## src/rtl/bcd_serial_add_ctrl.sv

```systemverilog
// rtl/bcd_serial_add_ctrl.sv - multi-digit packed-BCD adder sequencer over one shared digit adder
// Feeds the external decimal adder one digit per clock, LSD first, rippling carry through a register.
module bcd_serial_add_ctrl #(
  parameter int DIGITS = 4
) (
  input  logic                  clk,
  input  logic                  rst_n,
  input  logic                  start,
  input  logic [4*DIGITS-1:0]   a_bcd,
  input  logic [4*DIGITS-1:0]   b_bcd,
  input  logic                  cin,
  output logic [3:0]            add_a,
  output logic [3:0]            add_b,
  output logic                  add_cin,
  input  logic [3:0]            add_s,
  input  logic                  add_cout,
  output logic                  busy,
  output logic                  done,
  output logic [4*DIGITS-1:0]   sum,
  output logic                  cout,
  output logic                  err
);

  localparam int W  = 4 * DIGITS;
  localparam int IW = (DIGITS > 1) ? $clog2(DIGITS) : 1;
  localparam logic [IW-1:0] LAST = IW'(DIGITS - 1);

  typedef enum logic [1:0] {IDLE, RUN, DONE} state_t;

  state_t        state, state_nx;
  logic [W-1:0]  a_q, b_q;
  logic [IW-1:0] idx;
  logic          carry;
  logic [3:0]    dig_a, dig_b;
  logic          bad;

  always_comb begin
    dig_a = '0;
    dig_b = '0;
    for (int i = 0; i < DIGITS; i++) begin
      if (idx == IW'(i)) begin
        dig_a = a_q[4*i +: 4];
        dig_b = b_q[4*i +: 4];
      end
    end
  end

  // Operand screening happens on the raw inputs at the accepting edge.
  always_comb begin
    bad = 1'b0;
    for (int i = 0; i < DIGITS; i++) begin
      if (a_bcd[4*i +: 4] > 4'd9 || b_bcd[4*i +: 4] > 4'd9) bad = 1'b1;
    end
  end

  always_ff @(posedge clk or negedge rst_n) begin
    if (!rst_n) state <= IDLE;
    else        state <= state_nx;
  end

  always_comb begin
    state_nx = state;
    add_a    = 4'd0;
    add_b    = 4'd0;
    add_cin  = 1'b0;
    busy     = 1'b0;
    done     = 1'b0;
    case (state)
      IDLE: begin
        if (start) state_nx = bad ? DONE : RUN;
      end
      RUN: begin
        busy    = 1'b1;
        add_a   = dig_a;
        add_b   = dig_b;
        add_cin = carry;
        if (idx == LAST) state_nx = DONE;
      end
      DONE: begin
        busy     = 1'b1;
        done     = 1'b1;
        state_nx = IDLE;
      end
      default: state_nx = IDLE;
    endcase
  end

  always_ff @(posedge clk or negedge rst_n) begin
    if (!rst_n) begin
      a_q   <= '0;
      b_q   <= '0;
      idx   <= '0;
      carry <= 1'b0;
      sum   <= '0;
      cout  <= 1'b0;
      err   <= 1'b0;
    end else begin
      case (state)
        IDLE: begin
          if (start) begin
            a_q   <= a_bcd;
            b_q   <= b_bcd;
            idx   <= '0;
            carry <= cin;
            sum   <= '0;
            cout  <= 1'b0;
            err   <= bad;
          end
        end
        RUN: begin
          for (int i = 0; i < DIGITS; i++) begin
            if (idx == IW'(i)) sum[4*i +: 4] <= add_s;
          end
          carry <= add_cout;
          if (idx == LAST) cout <= add_cout;
          else             idx  <= idx + 1'b1;
        end
        default: ;
      endcase
    end
  end

endmodule

```

## config.mk

```make
export PLATFORM = asap7
export DESIGN_NAME = bcd_serial_add_ctrl
export DESIGN_NICKNAME = d
export VERILOG_FILES = /design/src/rtl/bcd_serial_add_ctrl.sv
export SDC_FILE = /design/constraint.sdc
export NUM_CORES = 1
export LEC_CHECK = 0
export BUFFER_PORTS_ARGS = -buffer_cell BUFx2_ASAP7_75t_R
export CAP_MARGIN = 20
export CORE_UTILIZATION = 55
export CORNER = TC
export CTS_CLUSTER_DIAMETER = 15
export DETAILED_ROUTE_END_ITERATION = 6
export PLACE_DENSITY_LB_ADDON = 0.25
export SLEW_MARGIN = 10
export SYNTH_ARGS = -nofsm -noshare
export SYNTH_HDL_FRONTEND = slang
export SYNTH_SLANG_ARGS = --single-unit
```

## constraint.sdc

```tcl
# times in ps, capacitances in fF
create_clock -name clk -period 645 [get_ports clk]
set_input_delay 64.5 -clock clk [delete_from_list [all_inputs] [get_ports clk]]
set_output_delay 64.5 -clock clk [all_outputs]
set_load 1 [all_outputs]
```

==> results of run 1 <==
## kinds of logic (layout without fill, tap and decap cells)
logic type	Yosys count	after routing	share of synthesized area (%)
compound gates	92	92	24.0
simple gates	69	69	15.4
buf+inv	58	118	8.66
flops	55	55	51.8
other cells	1	55	0.109
## worst max-delay path, stage by stage (launching register included)
cell and delay (ps):
DFFASRHQNx1 103, INVx2 34, OA211x2 48, OA21x2 25
BUFx2 19
## flip-flops by register name (all words and copies together), names as in the netlist
name and cells:
a_q 16, b_q 16, sum 16, idx 2, state 2, carry 1
cout 1, err 1
## cells in the mapped netlist (all sizes together)
cell       number  area share (%)
DFFASRHQN      55              52
INV            41             4.6
AO21           39             8.7
NOR2           34             7.4
BUF            17             4.1
NAND2          17             3.7
OA211          16             4.6
OA21           16             4.1
AND3            9             2.2
AO32            8             2.3
AO22            5             1.6
AND2            3            0.65
AOI21           3            0.87
OAI21           3            0.87
OR3             2            0.43
OR4             2            0.51
AND4            1            0.25
AO31            1            0.58
OA22            1            0.36
OR2             1            0.22
TIEHI           1            0.11
## metal layers
metal / GRT usage, % / wire, um / vias up
M7: 0 / 0 / -
M3: 16.0 / 346 / 188
M6: 0 / 0 / 0
M4: 3.32 / 87 / 39
M5: 3.19 / 37 / 0
M2: 17.6 / 245 / 1431
M1: - / - / 1085
## through the flow
stage,instance area [um2],instances
final,48.4,451
after global routing,48.4,451
after CTS,48.4,451
after detailed placement,47.9,444
after global placement,47.9,444
after floorplan,42.6,329
## layout make-up
cell class	instances	area, um2
clock buffer	6	0.437
clock inverter	1	0.0729
fill	428	22.6
inverter	41	1.84
multi-input combinational	161	15.8
sequential	55	20.8
tap	62	1.81
tie	55	2.41
timing repair buffer	70	5.12
## where the power goes
group	total [W]	switching [W]	internal (W)
sequential	0.0000950	0.00000928	0.0000858
combinational	0.0000471	0.0000232	0.0000239
clock	0.0000397	0.0000295	0.0000102
total	0.000182	0.0000620	0.000120
## path summary, 6_finish.rpt
kind                          start        to  slack [ps]  cells after the start
min                        b_bcd[4]    b_q[4]          16                      2
min reg2reg                  sum[1]    sum[1]          66                      2
max reg2reg                state[1]   sum[14]         314                      4
max                          idx[0]  add_a[1]         291                      4
min in group asynchronous     rst_n    a_q[2]          40                      1
max in group asynchronous     rst_n    sum[6]         545                      1
==> impl_metrics.yaml, run 1 <==
detailed_routing:
  ant_nets: 0
  vias: 2743
  routed_wl_um: 716
  dr.pass1.iters: 4
  drc: 0
  via_per_inst: 6.08
  drt_iter0_markers: 91
  wl_per_cell_um: 1.59
floorplanning:
  row_count: 31
  die_h_um: 10.6
  pin_count: 70
  die_area_um2: 111
  start_util_pct: 56.7
  core_um2: 71.0
  die_w_um: 10.6
timing:
  relSlewSlack_pct: 24.1
  report.final.slew_viol_count: 0
  setup_tns_ps: 0
  worst_pin_slew_ps: 243
  min_period_ps: 354
  setup_viol: 0
  fin_ws_ps: 291
  period_share_pct: 54.9
  hold_ws_ps: 16.5
  hold_violations: 0
  fmax_mhz: 2830
  rsz0062_at_grt: "no"
  finalClockSkew_ps: 7.49
clock_network:
  clockRootBuffer: "BUFx2"
  cts_tree: "done"
  cts_buffers: 5
  clkLatencyLatePin_ps: 58
  cts_max_level: 2
  cts_hold_buf: 0
  path_clk_slew_ps: 47
  cts.sinks: 55
  cts_resized: 0
  clk_path_buf_depth: 2
  postCtsSetupRepairBufs: 0
critical_path:
  worst_ep_arrival_time_ps: 289
  cp.required_ps: 581
  cp_max_fo: 11
  end_kind: "primary output"
  crit_type: "flop to primary output"
  critPathLaunchType: "flop"
finish:
  antennaDiodeCount: 0
  finish.utilization_pct: 68.2
  syn_to_final_growth_pct: 20.3
  layout-drive-gt1-share_pct: 31.9
  final_common_cell: "BUFx2"
  nets: 430
  mostFrequentLayoutCells: "BUFx2, DFFASRHQNx1, TIEHIx1, INVx1"
power:
  total_power_w: 0.000182
  powerDensity_nw_per_um2: 3760
  peakVddDrop_mv: 1.10
  p_leak_nw: 31.4
global_route:
  grt_pass1_vias: 2621
  grt_util_all_layers_pct: 8.16
  grt.overflow.total: 0
  grt_max_degree: 72
  grt_first_pass_wirelength_mm: 1.16
place:
  place_ws_ps: 313
  dp_hpwl_um: 538
  io_buffer_count: 69
  place_congestion: 0.521
synth:
  synth.distinct_cells: 27
  synth_seq_cells: 55
  synth-seq-area-share_pct: 51.8
  synthCells: 275
  yosysWarningCount: 1
  avgSynthCellArea_um2: 0.146
  netlist_area_um2: 40.2
worst_hold_path:
  hold_class: "primary input to flop"
run_status:
  status: "completed"
job:
  maxCapViolations: 0
Power figures use the tool's default switching activity.
==> run 2: changes to the inputs <==
--- a/config.mk
+++ b/config.mk
@@ -5,6 +5,7 @@
 export SDC_FILE = /design/constraint.sdc
 export NUM_CORES = 1
 export LEC_CHECK = 0
+export ABC_AREA = 1
 export BUFFER_PORTS_ARGS = -buffer_cell BUFx2_ASAP7_75t_R
 export CAP_MARGIN = 20
 export CORE_UTILIZATION = 55
==> constraint.sdc (replaced) <==
# times in ps, capacitances in fF
create_clock -name clk -period 355 [get_ports clk]
set_input_delay 35.5 -clock clk [delete_from_list [all_inputs] [get_ports clk]]
set_output_delay 35.5 -clock clk [all_outputs]
set_load 1 [all_outputs]
==> run 2 against run 1 <==
Critical path depth is 2 higher. Largest power group unchanged. Sequential share of layout area is 3.7 points lower. Final area is 9.5% higher. Clock-buffer cell count is 1 higher. Synthesized cell count is 2.9% higher. Cell count is 11% higher. Sequential cell count stayed put. Critical path type unchanged. Largest cell class unchanged. Combinational power is 140% higher.
==> impl_metrics.yaml, run 2 <==
finish:
  top_regs: "a_q: 16 flops, b_q: 16 flops, sum: 16 flops"
  multi_input_area_um2: 17.8
  syn_to_final_growth_pct: 26.6
  final_area_um2: 53.0
  final_common_cell: "BUFx2"
  nets: 476
  antennaDiodeCount: 0
  fillerInstances: 400
  mostFrequentLayoutCells: "BUFx2, DFFASRHQNx1, TIEHIx1, NOR2x1, AO21x1"
  seqCellArea_um2: 20.8
  finish.utilization_pct: 70.5
  layout-drive-gt1-share_pct: 33.8
global_route:
  grt_util_all_layers_pct: 8.89
  grt_max_degree: 56
  grt_first_pass_wirelength_mm: 1.29
  grt_pass1_vias: 2781
  grt.overflow.total: 0
timing:
  min_period_ps: 342
  rsz0062_at_grt: "no"
  report.final.slew_viol_count: 0
  worst_pin_slew_ps: 245
  relSlewSlack_pct: 23.5
  hold_violations: 0
  fmax_mhz: 2920
  fin_ws_ps: 13.0
  period_share_pct: 96.3
  finalClockSkew_ps: 5.21
  setup_viol: 0
  setup_tns_ps: 0
detailed_routing:
  vias: 2974
  drt_iter0_markers: 73
  routed_wl_um: 801
  via_per_inst: 5.96
  wl_per_cell_um: 1.61
  ant_nets: 0
  dr.pass1.iters: 3
  drc: 0
critical_path:
  critPathLaunchType: "flop"
  cp-endpoint: "add_b[2]"
  cp_max_fo: 7
  end_kind: "primary output"
  rr_endpoint: "sum[12]"
  cp.required_ps: 320
  startpoint: "idx[1]"
  ff2ff_path_depth: 4
  reg2reg_slack_ps: 73
  crit_type: "flop to primary output"
  reg2reg_from: "idx[0]"
  worst_ep_arrival_time_ps: 307
synth:
  synth-seq-area-share_pct: 49.8
  synth.most_common_cell: "DFFASRHQNx1"
  synthCells: 283
  synth_seq_cells: 55
  synthFlopType: "DFFASRHQNx1"
  async_flop_share_pct: 100
  netlist_area_um2: 41.8
  synth.distinct_cells: 30
  yosysTopAreaCellShare_pct: 49.8
  synthTopCellsByCount: "DFFASRHQNx1, NOR2x1, AO21x1, INVx1, NAND2x1"
  yosys-top-cells-area: "DFFASRHQNx1, NOR2x1, AO21x1"
  avgSynthCellArea_um2: 0.148
  yosys.area.top_type: "DFFASRHQNx1"
  yosysWarningCount: 1
clock_network:
  cts_resized: 0
  clockRootBuffer: "BUFx2"
  cts.sinks: 55
  clk_path_buf_depth: 2
  clkLatencyLatePin_ps: 57
  path_clk_slew_ps: 47
  cts_tree: "done"
  cts_max_level: 2
  cts_buffers: 5
place:
  dp_hpwl_um: 589
  place_ws_ps: 79.0
  place_congestion: 0.515
  placed_area_um2: 49.9
  io_buffer_count: 69
job:
  maxCapViolations: 0
power:
  p_leak_nw: 35.9
  powerDensity_nw_per_um2: 7430
  peakVddDrop_mv: 2.16
  total_power_w: 0.000393
floorplanning:
  die_h_um: 10.7
  start_util_pct: 55.7
  die_w_um: 10.7
  die_area_um2: 115
  row_count: 32
  pin_count: 70
  core_um2: 75.1
worst_hold_path:
  hold_class: "primary input to flop"
run_status:
  status: "completed"
## run 2: area by class of cell
type	count	share of cell area, %
flip-flops and latches	55	39.4
multi-input cells	182	33.7
repair buffers	104	14.5
tie cells	55	4.54
well taps	64	3.52
inverters	32	2.95
clock buffers	7	1.40
## run 2: metrics by stage
| stage | hold slack, ps | cells |
|---|---|---|
| 2_1_floorplan | 14.3 | 337 |
| 6_report | 4.84 | 499 |
| 5_1_grt | 1.53 | 499 |
| 3_5_place_dp | 57.0 | 460 |
| 4_1_cts | 3.68 | 499 |
| 3_3_place_gp | 56.6 | 460 |
## run 2: logic make-up (layout without fill, tap and decap cells)
logic type             Yosys count  in the layout  synth area share, %
other                            1             55                0.105
buffers and inverters           45            143                 7.39
DFF                             55             55                 49.8
AOI/OAI and AO/OA               92             92                 22.9
and+or+nand+nor                 90             90                 19.8
## run 2: worst min-delay path by stage
stage / from / end / slack, ps / cells past startpoint
2_1_floorplan: rst_n / a_q[0] / 14 / 0
3_3_place_gp: sum[8] / sum[8] / 57 / 1
3_5_place_dp: sum[9] / sum[9] / 57 / 1
4_1_cts: b_bcd[0] / b_q[0] / 4 / 3
5_1_grt: a_bcd[4] / a_q[4] / 2 / 3
6_report: a_bcd[12] / a_q[12] / 5 / 3
## run 2: metal layers
layer,track usage [%],up-vias,wire length [um],part of all wire (%)
M7,0,-,0,0
M6,0,0,0,0
M5,3.00,0,41,5.1
M4,2.99,40,86,11
M3,17.9,194,394,49
M2,19.9,1572,278,35
M1,-,1168,-,-
## run 2: what timing repair did
action,4_1_cts,5_1_grt
setup endpoints to repair,0,0
hold buffers,32,0
endpoints found under the hold margin,32,0
setup buffers,0,0
## run 2: where the power goes
| group | leakage, nW | internal (W) | switching (W) | total [W] |
|---|---|---|---|---|
| clock | 0.887 | 0.0000358 | 0.0000552 | 0.0000909 |
| sequential | 8.97 | 0.000169 | 0.0000199 | 0.000189 |
| combinational | 26.0 | 0.0000548 | 0.0000585 | 0.000113 |
## run 2: worst max-delay path, stage by stage, from the launching register on
cell and delay, ps:
DFFASRHQNx1 91, INVx1 33, NOR2x1 18, INVx1 38
OA22x2 37, AOI21x1 10, BUFx2 21
